### src/rtl/bfs_run_pkg.sv
// bfs_run_pkg: shared state encoding and default counter width for the BFS run controller
package bfs_run_pkg;
    localparam int CNT_W_DEFAULT = 64;
    typedef enum logic [1:0] {IDLE, INIT, RUN, DONE} t_run_state;
endpackage

### src/rtl/bfs_sat_counter.sv
// bfs_sat_counter: up-counter with synchronous clear and enable that saturates at all-ones
module bfs_sat_counter #(
    parameter int W = 64
) (
    input  logic         clk,
    input  logic         rst,
    input  logic         clr,
    input  logic         en,
    output logic [W-1:0] count
);
    always_ff @(posedge clk or posedge rst)
        if (rst) count <= '0;
        else if (clr) count <= '0;
        else if (en && count != '1) count <= count + W'(1);
endmodule

### src/rtl/bfs_run_ctrl.sv
// bfs_run_ctrl: sequences worklist init, BFS engine run, timeout and abort for one CSR-triggered run
module bfs_run_ctrl
    import bfs_run_pkg::*;
#(
    parameter int CNT_W = CNT_W_DEFAULT
) (
    input  logic             clk,
    input  logic             SoftReset,
    input  logic             csr_go,
    input  logic [31:0]      cfg_capacity,
    input  logic [CNT_W-1:0] cfg_max_cycles,
    output logic             start_worklist,
    input  logic             wl_init_done,
    output logic             start_afu,
    input  logic             afu_finish,
    input  logic [CNT_W-1:0] afu_nodes,
    output logic             run_busy,
    output logic             run_done,
    output logic             run_timeout,
    output logic             run_error,
    output logic [CNT_W-1:0] run_cycles,
    output logic [CNT_W-1:0] nodes_latched
);
    t_run_state state, state_n;
    logic go_q, armed, go_edge, timeout_hit;
    logic start_worklist_n, start_afu_n, run_timeout_n, run_error_n, capture, cnt_clr, cnt_en;
    // armed stays low after reset until go is seen low, so a go held across reset cannot start a run
    assign go_edge     = csr_go & ~go_q & armed;
    assign cnt_en      = (state == RUN) & csr_go;
    assign timeout_hit = (state == RUN) && cfg_max_cycles != '0 && run_cycles == cfg_max_cycles - CNT_W'(1);
    always_comb begin
        state_n          = state;
        start_worklist_n = 1'b0;
        start_afu_n      = 1'b0;
        run_timeout_n    = run_timeout;
        run_error_n      = run_error;
        capture          = 1'b0;
        cnt_clr          = 1'b0;
        case (state)
            IDLE: if (go_edge) begin
                cnt_clr       = 1'b1;
                run_timeout_n = 1'b0;
                run_error_n   = cfg_capacity == '0;
                start_worklist_n = cfg_capacity != '0;
                state_n       = cfg_capacity != '0 ? INIT : DONE;
            end
            INIT: if (!csr_go) state_n = IDLE;
                else if (wl_init_done) begin
                    start_afu_n = 1'b1;
                    state_n     = RUN;
                end
            RUN: if (!csr_go) state_n = IDLE;
                else if (afu_finish || timeout_hit) begin
                    capture       = 1'b1;
                    run_timeout_n = ~afu_finish;
                    state_n       = DONE;
                end
            DONE: if (!csr_go) state_n = IDLE;
            default: state_n = IDLE;
        endcase
    end
    always_ff @(posedge clk or posedge SoftReset)
        if (SoftReset) begin
            state          <= IDLE;
            go_q           <= 1'b0;
            armed          <= 1'b0;
            start_worklist <= 1'b0;
            start_afu      <= 1'b0;
            run_busy       <= 1'b0;
            run_done       <= 1'b0;
            run_timeout    <= 1'b0;
            run_error      <= 1'b0;
            nodes_latched  <= '0;
        end else begin
            state          <= state_n;
            go_q           <= csr_go;
            armed          <= armed | ~csr_go;
            start_worklist <= start_worklist_n;
            start_afu      <= start_afu_n;
            run_busy       <= state_n == INIT || state_n == RUN;
            run_done       <= state_n == DONE;
            run_timeout    <= run_timeout_n;
            run_error      <= run_error_n;
            nodes_latched  <= cnt_clr ? '0 : capture ? afu_nodes : nodes_latched;
        end
    bfs_sat_counter #(.W(CNT_W)) u_cycles (
        .clk  (clk),
        .rst  (SoftReset),
        .clr  (cnt_clr),
        .en   (cnt_en),
        .count(run_cycles)
    );
endmodule

### config.mk
export PLATFORM = asap7
export DESIGN_NAME = bfs_run_ctrl
export DESIGN_NICKNAME = d
export VERILOG_FILES = /design/src/rtl/bfs_run_pkg.sv /design/src/rtl/bfs_sat_counter.sv /design/src/rtl/bfs_run_ctrl.sv
export SDC_FILE = /design/constraint.sdc
export NUM_CORES = 1
export LEC_CHECK = 0
export BUFFER_PORTS_ARGS = -buffer_cell BUFx4_ASAP7_75t_R
export CORE_AREA = 1 1 18.1 18.3
export CORNER = BC
export CTS_CLUSTER_SIZE = 8
export DETAILED_ROUTE_END_ITERATION = 10
export DIE_AREA = 0 0 19.1 19.3
export GPL_TIMING_DRIVEN = 0
export MAX_ROUTING_LAYER = M5
export PLACE_DENSITY = 0.73
export SYNTH_ARGS = -nofsm -noshare
export SYNTH_HDL_FRONTEND = slang
export SYNTH_HIERARCHICAL = 1
export SYNTH_MINIMUM_KEEP_SIZE = 0
export SYNTH_SLANG_ARGS = --single-unit
export TNS_END_PERCENT = 20
### constraint.sdc
# times in ps, capacitances in fF
create_clock -name clk -period 620 [get_ports clk]
set_clock_uncertainty 20 [all_clocks]
set_input_delay 62 -clock clk [delete_from_list [all_inputs] [get_ports clk]]
set_output_delay 62 -clock clk [all_outputs]
set_load 2 [all_outputs]
### asap7_excerpts/config.mk
# Some lines of asap7/config.mk
# A value set with ?= is a default, which the design's own settings replace.
export DONT_USE_CELLS          = *x1p*_ASAP7* *xp*_ASAP7*
export DONT_USE_CELLS          += SDF* ICG*
export PLACE_DENSITY ?= 0.60
export MIN_ROUTING_LAYER       ?= M2
export MIN_CLK_ROUTING_LAYER   ?= M4
export MAX_ROUTING_LAYER       ?= M7
### asap7_excerpts/tech.lef
# Some lines of asap7/lef/asap7_tech_1x_201209.lef
LAYER M1
  TYPE ROUTING ;
  DIRECTION VERTICAL ;
  PITCH 0.036 ;
  WIDTH 0.018 ;
END M1
LAYER M2
  TYPE ROUTING ;
  DIRECTION HORIZONTAL ;
  WIDTH 0.018 ;
  PITCH 0.045 0.036 ;
END M2
LAYER M3
  TYPE ROUTING ;
  DIRECTION VERTICAL ;
  PITCH 0.036 ;
  WIDTH 0.018 ;
END M3
LAYER M4
  TYPE ROUTING ;
  DIRECTION HORIZONTAL ;
  PITCH 0.048 ;
  WIDTH 0.024 ;
END M4
LAYER M5
  TYPE ROUTING ;
  DIRECTION VERTICAL ;
  PITCH 0.048 ;
  WIDTH 0.024 ;
END M5
LAYER M6
  TYPE ROUTING ;
  DIRECTION HORIZONTAL ;
  PITCH 0.064 ;
  WIDTH 0.032 ;
END M6
LAYER M7
  TYPE ROUTING ;
  DIRECTION VERTICAL ;
  PITCH 0.064 ;
  WIDTH 0.032 ;
  TYPE ROUTING ;
  DIRECTION VERTICAL ;
END M7
# Some lines of asap7/lef/asap7sc7p5t_28_R_1x_220121a.lef
SITE asap7sc7p5t
  CLASS CORE ;
  SIZE 0.054 BY 0.270 ;
END asap7sc7p5t
### asap7_excerpts/setRC.tcl
# Some lines of asap7/setRC.tcl
# Resistance in kohm and capacitance in fF, per um of wire. Final timing uses extracted values instead.
set_layer_rc -layer M2 -resistance 4.62311E-02 -capacitance 1.84542E-01
set_layer_rc -layer M3 -resistance 3.63251E-02 -capacitance 1.53955E-01
set_layer_rc -layer M4 -resistance 2.03083E-02 -capacitance 1.89434E-01
set_layer_rc -layer M5 -resistance 1.93005E-02 -capacitance 1.71593E-01
set_layer_rc -layer M6 -resistance 1.18619E-02 -capacitance 1.76146E-01
set_layer_rc -layer M7 -resistance 1.25311E-02 -capacitance 1.47030E-01
set_wire_rc -signal -resistance 3.23151E-02 -capacitance 1.73323E-01
set_wire_rc -clock -resistance 5.13971E-02 -capacitance 1.44549E-01
### asap7_excerpts/cells.lib
/* Excerpt of the cell library that the flow read, with its values unchanged. Cells: for some kinds
   of gate, the type with the most instances after synthesis of run 1. Some cells of the worst setup
   path after layout of run 1 are included. Some of that path's arcs have their delay table, in
   full. The other tables are samples, cut to their first index points. All files have the units and
   conditions of the first. Everything else is left out. */
/* asap7/lib/NLDM/asap7sc7p5t_AO_RVT_FF_nldm_211120.lib.gz */
library (asap7sc7p5t_AO_RVT_FF_nldm_211120) {
  delay_model : table_lookup;
  capacitive_load_unit (1,ff);
  leakage_power_unit : "1pW";
  time_unit : "1ps";
  voltage_unit : "1V";
  nom_temperature : 0;
  nom_voltage : 0.77;
  operating_conditions (PVT_0P77V_0C) {
    process : 1;
    temperature : 0;
    voltage : 0.77;
  }
  cell (AO21x1_ASAP7_75t_R) {
    area : 0.08748;
    leakage_power () {
      value : 82.0151;
    }
    pin (Y) {
      direction : output;
      function : "(A1 * A2) + (B)";
    }
    pin (A1) {
      direction : input;
      capacitance : 0.620008;
    }
    pin (A2) {
      direction : input;
      capacitance : 0.634173;
    }
    pin (B) {
      direction : input;
      capacitance : 0.634463;
    }
  }
}
/* asap7/lib/NLDM/asap7sc7p5t_INVBUF_RVT_FF_nldm_220122.lib.gz */
library (asap7sc7p5t_INVBUF_RVT_FF_nldm_211120) {
  cell (INVx1_ASAP7_75t_R) {
    area : 0.04374;
    leakage_power () {
      value : 32.6162;
    }
    pin (Y) {
      direction : output;
      function : "!A";
    }
    pin (A) {
      direction : input;
      capacitance : 0.683716;
    }
  }
}
/* asap7/lib/NLDM/asap7sc7p5t_OA_RVT_FF_nldm_211120.lib.gz */
library (asap7sc7p5t_OA_RVT_FF_nldm_211120) {
  cell (OA211x2_ASAP7_75t_R) {
    area : 0.11664;
    leakage_power () {
      value : 109.87;
    }
    pin (Y) {
      direction : output;
      function : "(A1 * B * C) + (A2 * B * C)";
    }
    pin (A1) {
      direction : input;
      capacitance : 0.541166;
    }
    pin (A2) {
      direction : input;
      capacitance : 0.570419;
    }
    pin (B) {
      direction : input;
      capacitance : 0.437017;
    }
    pin (C) {
      direction : input;
      capacitance : 0.447261;
    }
  }
}
/* asap7/lib/NLDM/asap7sc7p5t_SIMPLE_RVT_FF_nldm_211120.lib.gz */
library (asap7sc7p5t_SIMPLE_RVT_FF_nldm_250407) {
  lu_table_template (delay_template_7x7) {
    variable_1 : input_net_transition;
    variable_2 : total_output_net_capacitance;
  }
  cell (OR4x1_ASAP7_75t_R) {
    area : 0.10206;
    cell_leakage_power : 68.2901;
    leakage_power () {
      value : 68.2901;
    }
    pin (Y) {
      direction : output;
      function : "(A) + (B) + (C) + (D)";
    }
    pin (A) {
      direction : input;
      capacitance : 0.65693;
    }
    pin (B) {
      direction : input;
      capacitance : 0.613645;
    }
    pin (C) {
      direction : input;
      capacitance : 0.612334;
    }
    pin (D) {
      direction : input;
      capacitance : 0.630443;
    }
  }
  cell (OR5x1_ASAP7_75t_R) {
    area : 0.11664;
    pin (Y) {
      direction : output;
      function : "(A) + (B) + (C) + (D) + (E)";
      timing () {
        related_pin : "D";
        timing_sense : positive_unate;
        timing_type : combinational;
        cell_fall (delay_template_7x7) {
          index_1 ("5, 10, 20, 40, 80, 160, 320");
          index_2 ("0.72, 1.44, 2.88, 5.76, 11.52, 23.04, 46.08");
          values ( \
            "31.0154, 34.1902, 39.3472, 47.8413, 62.5728, 89.858, 143.277", \
            "31.9488, 35.1254, 40.2692, 48.7728, 63.4906, 90.7866, 144.206", \
            "33.6021, 36.7786, 41.9195, 50.4247, 65.15, 92.4509, 145.871", \
            "36.3921, 39.5975, 44.7668, 53.2798, 68.0244, 95.3381, 148.739", \
            "40.2084, 43.5131, 48.8743, 57.6098, 72.5667, 99.9795, 153.383", \
            "46.3699, 49.8347, 55.3851, 64.3203, 79.5006, 107.21, 160.851", \
            "57.3596, 61.1592, 67.1435, 76.5934, 92.1576, 120.086, 173.673" \
          );
        }
      }
    }
    pin (A) {
      direction : input;
      capacitance : 0.56734;
    }
    pin (B) {
      direction : input;
      capacitance : 0.522478;
    }
    pin (C) {
      direction : input;
      capacitance : 0.520474;
    }
    pin (D) {
      direction : input;
      capacitance : 0.52088;
    }
    pin (E) {
      direction : input;
      capacitance : 0.561649;
    }
  }
}
/* asap7/lib/NLDM/asap7sc7p5t_SEQ_RVT_FF_nldm_220123.lib */
library (asap7sc7p5t_SEQ_RVT_FF_nldm_220123) {
  lu_table_template (delay_template_7x7) {
    variable_1 : input_net_transition;
    variable_2 : total_output_net_capacitance;
  }
  power_lut_template (passive_power_template_7x1) {
    variable_1 : input_transition_time;
  }
  cell (DFFASRHQNx1_ASAP7_75t_R) {
    area : 0.37908;
    leakage_power () {
      value : 190.671;
    }
    pin (QN) {
      direction : output;
      function : "IQN";
      timing () {
        related_pin : "CLK";
        timing_sense : non_unate;
        timing_type : rising_edge;
        cell_fall (delay_template_7x7) {
          index_1 ("5, 10, 20, 40, 80, 160, 320");
          index_2 ("0.72, 1.44, 2.88, 5.76, 11.52, 23.04, 46.08");
          values ( \
            "36.5224, 40.4407, 46.7566, 56.3899, 71.9257, 99.6584, 153.253", \
            "38.0546, 41.9779, 48.2945, 57.9249, 73.4601, 101.169, 154.744", \
            "40.8568, 44.7739, 51.0991, 60.73, 76.2625, 103.966, 157.508", \
            "45.0069, 48.9207, 55.2367, 64.8754, 80.4174, 108.155, 161.747", \
            "50.5199, 54.4289, 60.7485, 70.3828, 85.9414, 113.695, 167.257", \
            "57.7569, 61.6462, 67.9493, 77.5765, 93.1119, 120.851, 174.49", \
            "66.8251, 70.6945, 76.9778, 86.5942, 102.135, 129.85, 183.41" \
          );
        }
      }
    }
    pin (CLK) {
      direction : input;
      capacitance : 0.503152;
      internal_power () {
        when : "(!D * !RESETN * !SETN * !QN)";
        rise_power (passive_power_template_7x1) {
          index_1 ("5, 10");
          values ( \
            "0.3345, 0.32966" \
          );
        }
      }
    }
    pin (D) {
      direction : input;
      capacitance : 0.623429;
    }
    pin (RESETN) {
      direction : input;
      capacitance : 0.802909;
    }
    pin (SETN) {
      direction : input;
      capacitance : 1.16446;
    }
    ff (IQN,IQNN) {
      clear : "!SETN";
      clocked_on : "CLK";
      next_state : "!D";
      preset : "!RESETN";
    }
  }
}
# Word level (Yosys, flattened, before mapping)
# Cells that the tools add are included.
# op_classes
n_mux	26
add_sub_neg	2
bitwise_logic	7
eq_ne	11
n_reduce_logical	14
# ops
cell	n
64-bit 2-to-1 mux	4
64-bit by 1-bit adder with 64-bit output, second input constant	1
64-bit == test	1
64-bit != test, second input constant	1
64-bit nonzero test	1
64-bit by 1-bit subtractor with 64-bit output, second input constant	1
32-bit logical NOT	1
32-bit nonzero test	1
2-bit 2-to-1 mux	7
1-bit 2-to-1 mux	13
2-bit == test, second input constant	4
2-bit case mux with 4 select lines	1
2-bit nonzero test	3
2-bit by 1-bit == test with 1-bit output, second input constant	2
2-bit != test, second input constant	2
4-bit AND reduction	1
1-bit bitwise AND	3
1-bit logical AND	3
1-bit NOT	3
2-bit logical NOT	1
1-bit logical OR	2
2-bit by 1-bit != test with 1-bit output, second input constant	1
1-bit case mux with 2 select lines	1
2-bit AND reduction	1
1-bit OR	1
# totals
regBits	138
inputBits	165
out_inout_bits	134

# Longest topological paths before layout
# Gate-level depths: netlist of run 1.
# depth
ltp_word	9
mapped_depth	15
ltp_nobuf	12

# Cells and area by module
# The synthesis of run 1 kept the hierarchy.
# modules_own_cells
module	area_each_um2	cells_per_inst	instances	seq_area_each_um2
bfs_run_ctrl	87.699	671	1	28.052
bfs_sat_counter	56.366	407	1	24.261

# Least setup slack after synthesis of run 1
# Ideal clock, no wire load.
# synth_timing
path_kind	input to register
from	in cfg_max_cycles[6]
to	reg state[0]
path_slack_ps	179.0
t_required_ps	585.3
cell_stages	14
setup_time_ps	14.7
path_buffers	3
arrival_time_ps	406.4
cell_sequence	BUFx3 OR4x1 OR3x1 OR4x1 OR3x2 OR4x1 XNOR2x1 OR5x1 OR5x1 OA21x2 NOR2x1 BUFx3 BUFx3 OA21x2
# synth_via
elab_chain_cells	7
elab_cells_between_ends	9
# synth_lines
element	line	rtl
start: declaration	bfs_run_ctrl.sv:11	input logic [CNT_W-1:0] cfg_max_cycles,
64-bit by 1-bit subtractor with 64-bit output or 64-bit nonzero test (tied branches)	bfs_run_ctrl.sv:30	assign timeout_hit = (state == RUN) && cfg_max_cycles != '0 && run_cycles == cfg_max_cycles - CNT_W'(1);
64-bit == test or 1-bit logical AND (tied branches)	bfs_run_ctrl.sv:30	
1-bit logical AND *	bfs_run_ctrl.sv:30	
1-bit logical OR *	bfs_run_ctrl.sv:53	else if (afu_finish || timeout_hit) begin
2-bit 2-to-1 mux *	bfs_run_ctrl.sv:53	
2-bit 2-to-1 mux *	bfs_run_ctrl.sv:52	RUN: if (!csr_go) state_n = IDLE;
2-bit case mux with 4 select lines *	bfs_run_ctrl.sv:39	case (state)
named net state_n[0]	bfs_run_ctrl.sv:24	t_run_state state, state_n;
end signal: assignment	bfs_run_ctrl.sv:75	state <= state_n;
end: declaration	bfs_run_ctrl.sv:24	
# The timed path passes the listed nets; every way through them passes the cells marked *.
# A chain may end at the register's enable or synchronous reset.

# Final worst setup path of run 1
# layout_timing
from	reg u_cycles.count[8]
to	reg state[0]
# layout_via
elab_chain_cells	6
# layout_lines
element	line	rtl
start: declaration	bfs_sat_counter.sv:9	output logic [W-1:0] count
start signal: assignment	bfs_sat_counter.sv:14	else if (en && count != '1) count <= count + W'(1);
64-bit == test	bfs_run_ctrl.sv:30	
1-bit logical AND	bfs_run_ctrl.sv:30	
1-bit logical OR	bfs_run_ctrl.sv:53	
2-bit 2-to-1 mux	bfs_run_ctrl.sv:53	
2-bit 2-to-1 mux	bfs_run_ctrl.sv:52	
2-bit case mux with 4 select lines	bfs_run_ctrl.sv:39	
named net state_n[0]	bfs_run_ctrl.sv:24	
# The timed path passes the listed nets, and every way through them passes these cells.

# The excerpt's cells in the synthesized netlist of run 1
# synth_cells_by_type
cell	n	total_area_um2
INVx1	179	7.829
DFFASRHQNx1	138	52.313
AO21x1	97	8.486
OA211x2	83	9.681
OR4x1	78	7.961
OR5x1	36	4.199
types not in the excerpt (36)	467	53.596
all cells	1078	144.065

# Worst setup path after layout of run 1, arc by arc
# With extracted wires. A load is pins plus wire; the timer also models wire resistance, so a delay can differ from the table's value at that load.
# layout_path_start
path_kind	register to register
launch_clock_arrival_ps	63.9
# layout_arcs
cell	pins	edge_in_out	input_wire_delay_ps	input_transition_ps	fanout	load_fF	cell_delay_ps
DFFASRHQNx1	CLK -> QN	rise -> fall	0.0	13.1	4	3.40	50.8
INVx1	A -> Y	fall -> rise	0.2	30.1	4	4.46	23.2
XNOR2x2	B -> Y	rise -> fall	0.7	33.5	3	2.64	31.5
OR5x1	E -> Y	fall -> fall	0.2	12.0	1	0.51	31.7
OA211x2	C -> Y	fall -> fall	0.0	9.9	1	0.71	27.2
OR5x1	D -> Y	fall -> fall	0.1	9.3	1	1.74	35.9
OR5x1	A -> Y	fall -> fall	0.4	17.2	1	1.09	29.2
OR5x1	A -> Y	fall -> fall	0.2	13.3	1	0.97	27.7
OR5x1	E -> Y	fall -> fall	0.1	12.6	2	1.53	36.2
OA21x2	A2 -> Y	fall -> fall	0.1	15.9	3	4.57	24.7
NOR2x1	B -> Y	fall -> rise	0.3	16.6	3	2.31	13.5
BUFx3	A -> Y	rise -> rise	0.4	19.8	10	8.56	22.1
BUFx3	A -> Y	rise -> rise	1.9	22.4	10	8.12	22.2
OA21x2	A1 -> Y	rise -> rise	0.4	20.9	1	1.26	19.9
# layout_path_end
arrival_time_ps	465.0
t_required_ps	648.2
path_slack_ps	183.2

==> results of run 1 <==
==> final cells by class <==
class,instances,area (um2)
fill,1569,95.9
multi-input combinational,705,78.9
sequential,138,52.3
timing repair buffer,366,35.8
inverter,179,7.86
tie,138,6.04
buffer,54,4.93
clock buffer,20,3.75
tap,126,3.67
clock inverter,12,1.08
==> flip-flops by register name, indices dropped and copies added (netlist names) <==
| signal | flops |
|---|---|
| armed | 1 |
| go_q | 1 |
| nodes_latched | 64 |
| run_busy | 1 |
| run_done | 1 |
| run_error | 1 |
| run_timeout | 1 |
| start_afu | 1 |
| start_worklist | 1 |
| state | 2 |
| u_cycles/count | 64 |
==> cells by family after synthesis <==
logic type | count (synthesis) | share of synthesized area [%]
AOI/OAI and AO/OA | 264 | 20.5
and+or+nand+nor | 343 | 23.3
buffers and inverters | 233 | 8.86
DFF | 138 | 36.3
xor gates and xnor gates | 97 | 10.8
adders and majority gates | 1 | 0.0911
other | 2 | 0.0607
==> where the power goes <==
group | total [mW] | switching [mW] | internal, mW
Clock | 0.336 | 0.157 | 0.179
Combinational | 0.470 | 0.209 | 0.260
Sequential | 0.321 | 0.0221 | 0.298
==> worst max-delay path, delay by kind of cell (launching register included) <==
family / cells / cell delay [ps]
compound gates: 3 / 72
simple gates: 6 / 174
flops: 1 / 51
xor+xnor: 1 / 31
buf+inv: 3 / 67
==> Yosys cell counts, types with 3 or more instances <==
cell type	instances
INVx1	179
DFFASRHQNx1	138
AO21x1	97
OA211x2	83
OR4x1	78
OR3x1	58
XNOR2x2	58
NOR2x1	38
XOR2x2	38
OR5x1	36
AND3x1	34
BUFx2	32
OR2x2	28
OA21x2	26
OAI21x1	19
NAND2x1	17
AND2x2	16
AND4x1	13
BUFx3	12
AOI211x1	10
AOI21x1	9
BUFx6f	8
OR4x2	8
NOR3x1	7
AOI221x1	6
AND5x1	4
AO31x2	3
AOI22x1	3
OA31x2	3
OR3x2	3
==> how the worst max path moves through the flow <==
stage                             from  endpoint  slack, ps  depth (start not counted)
global route         u_cycles/count[8]  state[0]        173                         13
floorplan            cfg_max_cycles[6]  state[0]        179                         14
CTS                  u_cycles/count[8]  state[0]        184                         13
detailed placement  cfg_max_cycles[16]  state[0]        131                         15
global placement    cfg_max_cycles[16]  state[0]        132                         15
finish               u_cycles/count[8]  state[0]        183                         13
==> layer usage <==
layer  global-route usage (%)  wire (um)  part of all wire [%]
M3                       29.0       2120                    49
M7                          -          0                     0
M5                       4.91        239                   5.5
M6                          -          0                     0
M4                       3.75        516                    12
M2                       30.6       1440                    33
==> metrics by stage <==
stage / util, % / cell area (um2) / hold slack [ps] / setup WS (ps)
after floorplan: - / 150 / 17.8 / 179
after global placement: 63.4 / 184 / 19.4 / 132
after detailed placement: 63.6 / 185 / 19.5 / 131
after CTS: 67.0 / 194 / 1.88 / 184
after global routing: 67.0 / 194 / 0.156 / 173
final: 67.0 / 194 / 1.84 / 183
==> timing repair <==
action                    4_1_cts  5_1_grt
setup buffers                   0        0
hold buffers                   67        0
hold endpoints to repair       67        0
==> results_tabular.tex, run 1 <==
\begin{tabular}{lr}
\hline
Metric & Value \\
\hline
\multicolumn{2}{l}{\textbf{CTS}} \\
\quad Sinks on Clock Net & around 140 \\
\quad Number of buffers on the longest clock path & 2 \\
\quad CTS tree & built \\
\quad Register clock-pin slew on the reported worst setup and hold paths & approximately 13 ps \\
\quad CTS H-tree lvls & 4 \\
\quad Root buffer cell & BUFx4 \\
\quad Number of buffers created by CTS & 17 \\
\quad CTS-repair resized insts & 0 \\
\quad Clock latency of the later-clocked register in the worst-skew pair & 64 ps \\
\multicolumn{2}{l}{\textbf{Synthesis}} \\
\quad Netlist area before placement & approximately 140 um2 \\
\quad Cell taking the most area after synthesis & DFFASRHQNx1 \\
\quad Synth async-reset ratio & 100\% \\
\quad Ys flop type & DFFASRHQNx1 \\
\quad Number of different library cells in the post-synthesis netlist & between 40 and 50 \\
\quad Count of warnings emitted by yosys & 33 \\
\quad Post-synthesis cell count & 1,078 \\
\quad Synthesized area per cell & about 0.13 um2 \\
\quad Flip-flop and latch count after synthesis & about 140 \\
\quad Top cells by area, synth & DFFASRHQNx1 36\%, OA211x2 6.7\%, XNOR2x2 6.5\%, AO21x1 5.9\%, OR4x1 5.5\% \\
\quad Share of synthesized area occupied by flip-flops and latches & a little over a third \\
\quad Fraction of post-synthesis cell area in the top cell type by area & $\sim$36\% \\
\multicolumn{2}{l}{\textbf{STA}} \\
\quad RSZ-0062 raised after global routing & no \\
\quad Setup Total Neg Slack & 0 ps \\
\quad Minimum clock period & between 400 and 500 ps \\
\quad Slew at the pin with the worst max-slew slack & around 130 ps \\
\quad Final Hold Violating Endpoints & 0 \\
\quad Slew headroom & 60.1\% \\
\quad F\_max & 2290 MHz \\
\quad Final-report setup violation count & 0 \\
\quad Final period util & a little over 70\% \\
\quad Number of max-slew violations in the final report & 0 \\
\multicolumn{2}{l}{\textbf{Critical path}} \\
\quad Cell type with the highest occurrence count on the critical path & OR5x1 \\
\quad Depth of the worst register-to-register path & 13 \\
\quad Maximum fanout along the worst path & 10 \\
\quad Startpoint of the worst-slack reg-to-reg timing path & u\_cycles/count[8] \\
\quad Critical setup path kind & reg2reg \\
\quad Critical-path top delay cell & DFFASRHQNx1 \\
\quad R2r setup slk & roughly 180 ps \\
\quad Crit path arrival time & between 400 and 500 ps \\
\quad Longest individual stage delay on the worst path & a little over 50 ps \\
\quad Critical Path Start Type & flip-flop \\
\quad Capturing element type of the critical path & flip-flop \\
\quad Crit path cell chain & INVx1 > XNOR2x2 > OR5x1 > OA211x2 > OR5x1 > OR5x1 > OR5x1 > OR5x1 > OA21x2 > NOR2x1 > BUFx3 > BUFx3 > OA21x2 \\
\quad Worst reg2reg path endpoint & state[0] \\
\quad Req. time, crit path & 648 ps \\
\multicolumn{2}{l}{\textbf{Routing}} \\
\quad Total number of vias & between 10k and 15k \\
\quad Routed len/inst & approximately 2.5 um \\
\quad Number of antenna-violating nets in the routed design & 0 \\
\quad Number of iterations in the first detailed-routing pass & 4 \\
\quad WL final & approximately 4.3 mm \\
\quad Average vias per placed instance & 7.52 \\
\quad First-iteration detailed-routing DRC count & roughly 360 \\
\quad DRC violation count after routing & 0 \\
\multicolumn{2}{l}{\textbf{Floorplanning}} \\
\quad Die footprint & roughly 370 um2 \\
\quad X dimension of the die & between 15 and 20 um \\
\quad Die height & approximately 19 um \\
\quad Starting Density & between 40\% and 50\% \\
\quad Standard cell core area & between 200 and 300 um2 \\
\quad Total I/O pin count & roughly 300 \\
\quad Placement row count & 63 \\
\multicolumn{2}{l}{\textbf{Final layout}} \\
\quad Diodes inserted & 0 \\
\quad Final Non-Filler Cells & approximately 1.7k \\
\quad Number of nets at the end of the flow & $\sim$1.8k \\
\quad Area grow syn2layout & 34.9\% \\
\quad Share of post-route cells with drive strength above 1 & 44.9\% \\
\quad Most common library cell in the layout ignoring fill and taps & BUFx4 \\
\quad Top library cells by usage in the layout, fill and taps aside & 298 x BUFx4, 177 x INVx1, 138 x DFFASRHQNx1, 138 x TIEHIx1, 101 x BUFx2 \\
\multicolumn{2}{l}{\textbf{Power}} \\
\quad Tot Pwr & around 1.1 mW \\
\quad Ratio of total power to cell area & around 5800 nW/um2 \\
\quad Leakage power total & approximately 120 nW \\
\quad Peak supply drop & between 0.002 and 0.0025 V \\
\multicolumn{2}{l}{\textbf{Global route}} \\
\quad Overall routing resource usage & a little under a fifth \\
\quad Global-route wire length before repair & approximately 6.5 mm \\
\quad Pin count of the biggest net entering global routing & between 40 and 50 \\
\quad Leftover overflow at the end of global routing & 0 \\
\quad Vias in the first global route & 12.1k \\
\multicolumn{2}{l}{\textbf{Place}} \\
\quad Final HPWL DP & $\sim$3.5 mm \\
\quad Port Buffer Count & 297 \\
\quad Placed cell count & 1,639 \\
\quad Final estimated routing congestion in global placement & approximately 0.64 \\
\multicolumn{2}{l}{\textbf{Outcome}} \\
\quad Outcome & complete, no violations \\
\multicolumn{2}{l}{\textbf{Min path}} \\
\quad Class of the worst hold path & in2async \\
\multicolumn{2}{l}{\textbf{Job}} \\
\quad Max capacitance violation total & 0 \\
\hline
\end{tabular}
(Power assumes the default switching activity.)
==> run 2: changes to the inputs <==
PLACE_DENSITY = 0.76   (was 0.73)
clock period = 352 ps   (was 620 ps; I/O delays follow)
==> run 2 against run 1 <==
  * The flow now finishes with violations (setup timing)
  * Cell area grew 7.0%
  * Register-to-register slack lost 230 ps
  * Critical path depth grew 2
  * Sequential share of layout area shrank 1.8 points
  * Global-route usage grew 1.9 points
  * Routed wire length increased by 10%
  * Sequential power increased by 77%
  * Largest cell class unchanged
==> results_tabular.tex, run 2 (synthesized netlist as in run 1, its figures left out) <==
\begin{tabular}{lr}
\hline
Metric & Value \\
\hline
\multicolumn{2}{l}{\textbf{Outcome}} \\
\quad Outcome & complete, but fails checks \\
\quad Violations in the final reports & setup timing \\
\multicolumn{2}{l}{\textbf{Final layout}} \\
\quad Top library cells by usage in the layout, fill and taps aside & 298 x BUFx4, 237 x BUFx2, 176 x INVx1 \\
\quad Number of nets at the end of the flow & 1,918 (+8.7\%) \\
\quad Area grow syn2layout & 44.4\% \\
\quad Registers with the most flip-flops & nodes\_latched: 64 flops, u\_cycles/count: 64 flops, state: 2 flops \\
\quad Diodes inserted & 0 (unchanged) \\
\quad Most common library cell in the layout ignoring fill and taps & BUFx4 \\
\quad Final Non-Filler Cells & 1,891 (+8.8\%) \\
\quad Share of post-route cells with drive strength above 1 & 49.8\% (+4.9 points) \\
\multicolumn{2}{l}{\textbf{CTS}} \\
\quad Sinks on Clock Net & 138 (unchanged) \\
\quad Number of buffers created by CTS & 17 (unchanged) \\
\quad Clock latency of the later-clocked register in the worst-skew pair & 64 ps (about the same) \\
\quad CTS H-tree lvls & 4 (unchanged) \\
\quad Number of buffers on the longest clock path & 2 (unchanged) \\
\quad Root buffer cell & BUFx4 \\
\quad Register clock-pin slew on the reported worst setup and hold paths & 12 ps (about the same) \\
\quad CTS tree & built \\
\multicolumn{2}{l}{\textbf{Routing}} \\
\quad Number of antenna-violating nets in the routed design & 0 (unchanged) \\
\quad DRC violation count after routing & 0 (unchanged) \\
\quad Routed len/inst & 2.52 um (+1.3\%) \\
\quad Total number of vias & 14.2k (+8.4\%) \\
\quad First-iteration detailed-routing DRC count & 470 (+29\%) \\
\quad Number of iterations in the first detailed-routing pass & 4 (unchanged) \\
\quad WL final & 4.76 mm (+10\%) \\
\quad Average vias per placed instance & 7.49 (-0.39\%) \\
\multicolumn{2}{l}{\textbf{Power}} \\
\quad Clk pwr share & 30.1\% (+0.3 points) \\
\quad Logic gate share of total power & 42.7\% (+1.0 points) \\
\quad Register share of total power & 27.2\% (-1.3 points) \\
\quad Fraction of power spent switching nets & 34.1\% (-0.36 points) \\
\quad Peak supply drop & 0.00346 V (+68\%) \\
\quad Net switching power & 712 uW (+84\%) \\
\quad Leakage power total & 126 nW (+8.6\%) \\
\quad P\_int & 1.38 mW (+87\%) \\
\quad Ratio of total power to cell area & 10,000 nW/um2 (+73\%) \\
\multicolumn{2}{l}{\textbf{Min path}} \\
\quad Class of the worst hold path & in2reg \\
\quad Cells on Worst Hold Path & 5 \\
\quad Worst min-delay path endpoint & run\_error \\
\quad Hold Path Origin & cfg\_capacity[18] \\
\multicolumn{2}{l}{\textbf{Critical path}} \\
\quad Startpoint of the worst-slack reg-to-reg timing path & u\_cycles/count[8] \\
\quad Crit path arrival time & 435 ps (-30 ps) \\
\quad Maximum fanout along the worst path & 9 (-1) \\
\quad Depth of the worst register-to-register path & 15 (+2) \\
\quad Critical Path Start Type & input port \\
\quad Worst reg2reg path endpoint & nodes\_latched[30] \\
\quad R2r setup slk & -42 ps (-225 ps) \\
\quad Capturing element type of the critical path & flip-flop \\
\quad Req. time, crit path & 386 ps (-262 ps) \\
\quad Critical setup path kind & in2reg \\
\multicolumn{2}{l}{\textbf{Global route}} \\
\quad Pin count of the biggest net entering global routing & 42 (+2.4\%) \\
\quad Leftover overflow at the end of global routing & 0 (unchanged) \\
\quad Overall routing resource usage & 20.2\% (+1.9 points) \\
\quad Vias in the first global route & 12.9k (+6.1\%) \\
\quad Global-route wire length before repair & 7.09 mm (+9.4\%) \\
\multicolumn{2}{l}{\textbf{STA}} \\
\quad Final Hold Violating Endpoints & 0 (unchanged) \\
\quad Number of max-slew violations in the final report & 0 (unchanged) \\
\quad Slew at the pin with the worst max-slew slack & 123 ps (-4.22 ps) \\
\quad Final period util & 114\% \\
\quad F\_max & 2500 MHz \\
\quad Minimum clock period & between 400 and 500 ps \\
\quad Slew headroom & 61.4\% (+1.3 points) \\
\quad Worst-case setup margin in the final layout & -48.3 ps (-231 ps) \\
\quad RSZ-0062 raised after global routing & yes \\
\quad Final-report setup violation count & 68 (+68) \\
\multicolumn{2}{l}{\textbf{Floorplanning}} \\
\quad Placement row count & 63 (unchanged) \\
\quad Starting Density & 49.6\% (unchanged) \\
\quad Die footprint & 369 um2 (unchanged) \\
\quad X dimension of the die & 19.1 um (unchanged) \\
\quad Standard cell core area & 290 um2 (unchanged) \\
\quad Total I/O pin count & 299 (unchanged) \\
\quad Die height & 19.3 um (unchanged) \\
\multicolumn{2}{l}{\textbf{Place}} \\
\quad Final estimated routing congestion in global placement & 0.635 (-0.25\%) \\
\quad Placed cell count & 1,639 (unchanged) \\
\quad Final HPWL DP & 3.41 mm (-1.2\%) \\
\quad Port Buffer Count & 297 (unchanged) \\
\quad Worst setup timing slack at the placement stage & -102 ps (-233 ps) \\
\multicolumn{2}{l}{\textbf{Job}} \\
\quad Max capacitance violation total & 0 (unchanged) \\
\hline
\end{tabular}
run 2: cell type report:
| cell class | instances | area, um2 |
|---|---|---|
| tie | 138 | 6.04 |
| clock buffer | 21 | 4.24 |
| clock inverter | 10 | 1.14 |
| tap | 126 | 3.67 |
| multi-input combinational | 705 | 79.0 |
| inverter | 179 | 7.87 |
| sequential | 138 | 52.3 |
| buffer | 54 | 6.14 |
| timing repair buffer | 520 | 47.7 |
| fill | 1356 | 82.2 |
run 2: per-stage QoR:
stage	TNS [ps]	power [mW]	hold WS, ps	instance area, um2	utilization [%]
2_1_floorplan	-3172	1.07	5.23	150	-
3_3_place_gp	-6446	1.37	19.3	184	63.5
3_5_place_dp	-6452	1.38	19.3	185	63.7
4_1_cts	-2766	2.06	0.782	208	71.7
5_1_grt	-3191	2.14	0.107	208	71.7
6_report	-2975	2.09	1.72	208	71.7
run 2: how the worst max path moves through the flow:
stage,startpoint,endpoint,slack [ps],cells past startpoint
final,cfg_max_cycles[16],nodes_latched[30],-48,15
after detailed placement,cfg_max_cycles[16],nodes_latched[35],-102,15
after global routing,u_cycles/count[8],nodes_latched[30],-51,15
after global placement,cfg_max_cycles[16],nodes_latched[44],-101,15
after CTS,u_cycles/count[8],nodes_latched[53],-43,15
after floorplan,cfg_max_cycles[16],nodes_latched[30],-51,14
run 2: power by group through the flow:
| stage | clock [mW] | sequential [mW] | combinational (mW) |
|---|---|---|---|
| after floorplan | 0 | 0.570 | 0.500 |
| after global placement | 0 | 0.574 | 0.796 |
| after detailed placement | 0 | 0.574 | 0.805 |
| after CTS | 0.630 | 0.565 | 0.869 |
| after global routing | 0.650 | 0.571 | 0.917 |
| final | 0.630 | 0.568 | 0.891 |
run 2: critical path, cell delays in order:
cell     delay (ps)
BUFx4            19
OR4x1            35
OR4x1            42
OR4x1            30
BUFx3            20
OR4x1            41
AND2x2           21
AO21x1           14
OR5x1            32
OR5x1            33
OA21x2           28
BUFx6f           21
BUFx6f           15
OA211x2          23
AO21x1           18
run 2: per-layer routing:
| metal | global-route usage [%] | wire length (um) | vias to the layer above |
|---|---|---|---|
| M1 | - | - | 5033 |
| M2 | 33.9 | 1500 | 7507 |
| M3 | 32.3 | 2340 | 1409 |
| M4 | 3.35 | 626 | 223 |
| M5 | 5.98 | 300 | 0 |
| M6 | - | 0 | 0 |
| M7 | - | 0 | - |
run 2: repair_timing:
action / 4_1_cts / 5_1_grt
hold endpoints to repair: 135 / 0
hold buffers: 206 / 0
gates resized for setup: 28 / 0
setup buffers: 7 / 1
endpoints found under the setup margin: 68 / 68
pin swaps: 10 / 3
cloned: 7 / 0
==> run 3: changes to the inputs <==
CORE_AREA = 1 1 16.3 22.6   (was 1 1 18.1 18.3)
DIE_AREA = 0 0 17.3 23.6   (was 0 0 19.1 19.3)
PLACE_DENSITY = 0.67   (was 0.76)
SYNTH_HIERARCHICAL = unset   (was 1)
SYNTH_MINIMUM_KEEP_SIZE = unset   (was 0)
==> run 3 against run 2 <==
  * Sequential share of layout area up 0.067 points
  * Largest cell class unchanged
  * Critical endpoint is now u_cycles.count[46]
  * Combinational power grew 7.9%
  * Sequential power up 24%
  * Highest routed layer unchanged
  * The flow still finishes with violations (setup timing)
  * First-iteration DRC count decreased by 54%
  * Die area increased by 11%
  * Critical path depth down 4
  * Global-route usage shrank 4.6 points
  * Setup slack improved by 37 ps
==> results_tabular.tex, run 3 <==
\begin{tabular}{lr}
\hline
Metric & Value \\
\hline
\multicolumn{2}{l}{\textbf{Power}} \\
\quad Ratio of total power to cell area & 12,000 nW/um2 (+20\%) \\
\quad Leakage power total & 134 nW (+6.3\%) \\
\quad Net switching power & 788 uW (+11\%) \\
\quad Logic gate share of total power & 38.5\% (-4.2 points) \\
\quad Clk pwr share & 33.3\% (+3.2 points) \\
\quad Peak supply drop & 0.00611 V (+76\%) \\
\quad Tot Pwr & 2.50 mW (+20\%) \\
\quad Fraction of power spent switching nets & 31.5\% (-2.6 points) \\
\quad P\_int & 1.71 mW (+24\%) \\
\quad Register share of total power & 28.2\% (+1.0 points) \\
\multicolumn{2}{l}{\textbf{CTS}} \\
\quad Sinks on Clock Net & 138 (unchanged) \\
\quad Root buffer cell & BUFx8 \\
\quad Register clock-pin slew on the reported worst setup and hold paths & 11 ps (about the same) \\
\quad Number of buffers created by CTS & 17 (unchanged) \\
\quad CTS tree & built \\
\quad Number of buffers on the longest clock path & 2 (unchanged) \\
\quad CTS H-tree lvls & 4 (unchanged) \\
\quad Clock latency of the later-clocked register in the worst-skew pair & 66 ps (+2 ps) \\
\multicolumn{2}{l}{\textbf{Place}} \\
\quad Final estimated routing congestion in global placement & 0.639 (+0.63\%) \\
\quad Final HPWL DP & 3.11 mm (-8.9\%) \\
\quad Dpl cell area & 180 um2 (-2.7\%) \\
\quad Port Buffer Count & 297 (unchanged) \\
\multicolumn{2}{l}{\textbf{Outcome}} \\
\quad Violations in the final reports & setup timing \\
\quad Outcome & complete, but fails checks \\
\multicolumn{2}{l}{\textbf{Critical path}} \\
\quad Capturing element type of the critical path & flip-flop \\
\quad Startpoint of the worst-slack reg-to-reg timing path & u\_cycles.count[41] \\
\quad Req. time, crit path & 380 ps (-7 ps) \\
\quad Critical setup path kind & reg2reg \\
\quad Worst reg2reg path endpoint & u\_cycles.count[46] \\
\quad Depth of the worst register-to-register path & 11 (-4) \\
\quad Critical Path Start Type & flip-flop \\
\quad Crit path arrival time & 391 ps (-44 ps) \\
\quad Maximum fanout along the worst path & 8 (-1) \\
\quad R2r setup slk & -12 ps (+30 ps) \\
\multicolumn{2}{l}{\textbf{Synthesis}} \\
\quad Count of warnings emitted by yosys & 1 (-97\%) \\
\quad Top post-synthesis cells by count & 142 x INVx1, 138 x DFFASRHQNx1, 109 x AND3x1 \\
\quad Share of synthesized area occupied by flip-flops and latches & 37.8\% (+1.5 points) \\
\quad Cell taking the most area after synthesis & DFFASRHQNx1 \\
\quad Fraction of post-synthesis cell area in the top cell type by area & 37.8\% (+1.5 points) \\
\quad Flip-flop and latch count after synthesis & 138 (unchanged) \\
\quad Ys flop type & DFFASRHQNx1 \\
\quad Synthesized area per cell & 0.133 um2 (-0.25\%) \\
\quad Netlist area before placement & 138 um2 (-3.9\%) \\
\quad Number of different library cells in the post-synthesis netlist & 35 (-17\%) \\
\quad Top cells by area, synth & DFFASRHQNx1 38\%, XNOR2x2 9.5\%, AND3x1 6.9\%, OR2x2 6.3\%, OR4x1 5.2\% \\
\quad Synth async-reset ratio & 100\% (unchanged) \\
\quad Post-synthesis cell count & 1,038 (-3.7\%) \\
\quad Library cell with the highest instance count after synthesis & INVx1 \\
\multicolumn{2}{l}{\textbf{Final layout}} \\
\quad Diodes inserted & 0 (unchanged) \\
\quad Top library cells by usage in the layout, fill and taps aside & 289 x BUFx4, 163 x BUFx2, 141 x INVx1 \\
\quad Registers with the most flip-flops & nodes\_latched: 64 flops, u\_cycles.count: 64 flops, state: 2 flops \\
\quad Share of post-route cells with drive strength above 1 & 50.3\% (+0.49 points) \\
\quad Fill cell count & 1,755 (+29\%) \\
\quad Number of nets at the end of the flow & 1,878 (-2.1\%) \\
\quad Total non-filler cell area in the finished layout & 208 um2 (-0.27\%) \\
\quad Area grow syn2layout & 50.0\% \\
\quad Most common library cell in the layout ignoring fill and taps & BUFx4 \\
\multicolumn{2}{l}{\textbf{Floorplanning}} \\
\quad Total I/O pin count & 299 (unchanged) \\
\quad Starting Density & 42.6\% (-7.0 points) \\
\quad Die height & 23.6 um (+22\%) \\
\quad Standard cell core area & 325 um2 (+12\%) \\
\quad Die footprint & 408 um2 (+11\%) \\
\quad Placement row count & 79 (+25\%) \\
\quad X dimension of the die & 17.3 um (-9.4\%) \\
\multicolumn{2}{l}{\textbf{Min path}} \\
\quad Worst min-delay path endpoint & run\_error \\
\quad Class of the worst hold path & in2reg \\
\quad Hold Path Origin & cfg\_capacity[13] \\
\quad Cells on Worst Hold Path & 5 (unchanged) \\
\multicolumn{2}{l}{\textbf{STA}} \\
\quad RSZ-0062 raised after global routing & yes \\
\quad Number of max-slew violations in the final report & 0 (unchanged) \\
\quad Worst-case setup margin in the final layout & -11.6 ps (+36.7 ps) \\
\quad Final-report setup violation count & 79 (+16\%) \\
\quad Slew at the pin with the worst max-slew slack & 142 ps (+18.5 ps) \\
\quad Final period util & 103\% (-10 points) \\
\quad Minimum clock period & 364 ps (-36.7 ps) \\
\quad Slew headroom & 55.6\% (-5.8 points) \\
\quad Final Hold Violating Endpoints & 0 (unchanged) \\
\quad F\_max & 2750 MHz (+10\%) \\
\multicolumn{2}{l}{\textbf{Global route}} \\
\quad GR peak layer & M3 \\
\quad Global-route track usage on M2 & 24.8\% (-9.0 points) \\
\quad Leftover overflow at the end of global routing & 0 (unchanged) \\
\quad Fraction of M3 tracks used by global routing & 25.7\% (-6.7 points) \\
\quad Overall routing resource usage & 15.6\% (-4.6 points) \\
\quad Routing usage on M4 & 3.81\% (+0.46 points) \\
\quad Global-route wire length before repair & 6.18 mm (-13\%) \\
\quad Vias in the first global route & 11.5k (-11\%) \\
\quad Pin count of the biggest net entering global routing & 57 (+36\%) \\
\multicolumn{2}{l}{\textbf{Routing}} \\
\quad Average vias per placed instance & 6.53 (-13\%) \\
\quad WL final & 4.13 mm (-13\%) \\
\quad Number of antenna-violating nets in the routed design & 0 (unchanged) \\
\quad Number of iterations in the first detailed-routing pass & 4 (unchanged) \\
\quad DRC violation count after routing & 0 (unchanged) \\
\quad First-iteration detailed-routing DRC count & 215 (-54\%) \\
\quad Total number of vias & 12.3k (-13\%) \\
\quad Routed len/inst & 2.19 um (-13\%) \\
\multicolumn{2}{l}{\textbf{Job}} \\
\quad Max capacitance violation total & 0 (unchanged) \\
\hline
\end{tabular}
[run 3: cell type report]
class	instances	area [um2]	area share [%]
timing repair buffer	520	49.5	23.8
multi-input combinational	709	75.6	36.5
tie	138	6.04	2.91
tap	158	4.61	2.22
inverter	142	6.24	3.01
sequential	138	52.3	25.2
clock buffer	22	6.25	3.01
clock inverter	10	1.18	0.569
buffer	47	5.79	2.79
[run 3: worst max-delay path, stage by stage, from the launching register on]
cell and delay [ps]:
DFFASRHQNx1 52, OR5x1 28, OR4x1 20, OR5x1 20
OAI21x1 18, OR4x2 37, OR5x1 39, OR4x1 30
BUFx6f 16, OR5x1 36, XNOR2x1 11, AND2x2 16
[run 3: worst max path at each step]
stage                             from  cells after the start                  to  slack [ps]
finish              u_cycles.count[41]                     11  u_cycles.count[46]         -12
global route        u_cycles.count[38]                     12  u_cycles.count[46]         -19
CTS                  u_cycles.count[3]                     10  u_cycles.count[44]         -19
detailed placement   cfg_max_cycles[0]                     16   nodes_latched[18]         -90
global placement     cfg_max_cycles[2]                     16   nodes_latched[18]         -91
floorplan            cfg_max_cycles[3]                     15   nodes_latched[10]         -42
[run 3: logic make-up (layout without fill, tap and decap cells)]
family	count (synthesis)	in the layout	synth area share (%)
AND/OR/NAND/NOR	530	530	35.5
buffers and inverters	190	741	7.77
flip-flops	138	138	37.8
XOR/XNOR	122	122	14.2
AO/OA/AOI/OAI	56	56	4.68
adder cells (fa/ha/maj)	1	1	0.0948
other	1	138	0.0316
[run 3: routing by layer]
metal / up-vias / wire, um
M7: - / 0
M6: 0 / 0
M5: 0 / 207
M4: 163 / 403
M3: 817 / 2110
M2: 6643 / 1400
M1: 4671 / -
[run 3: per-stage QoR]
stage	worst slack [ps]	cells	util, %	setup TNS [ps]	hold slack, ps
6_report	-11.6	1884	63.9	-391	3.80
5_1_grt	-19.5	1884	63.9	-704	1.30
4_1_cts	-18.6	1835	62.2	-673	0.0979
3_5_place_dp	-90.2	1632	55.4	-6693	17.3
3_3_place_gp	-90.6	1630	55.2	-13592	17.2
2_1_floorplan	-42.2	1175	-	-3026	5.23
[run 3: repair_timing]
item	4_1_cts	5_1_grt
gates cloned	3	3
setup buffers	31	46
pin swaps	33	57
hold buffers	137	2
gates resized for setup	34	33
endpoints found under the setup margin	92	92
endpoints found under the hold margin	102	4
[run 3: power groups by stage]
stage / clock (mW) / sequential, mW / combinational, mW
after detailed placement: 0 / 0.720 / 0.874
final: 0.832 / 0.705 / 0.961
after global placement: 0 / 0.723 / 0.867
after global routing: 0.861 / 0.713 / 0.998
after CTS: 0.838 / 0.705 / 0.942
after floorplan: 0 / 0.713 / 0.522
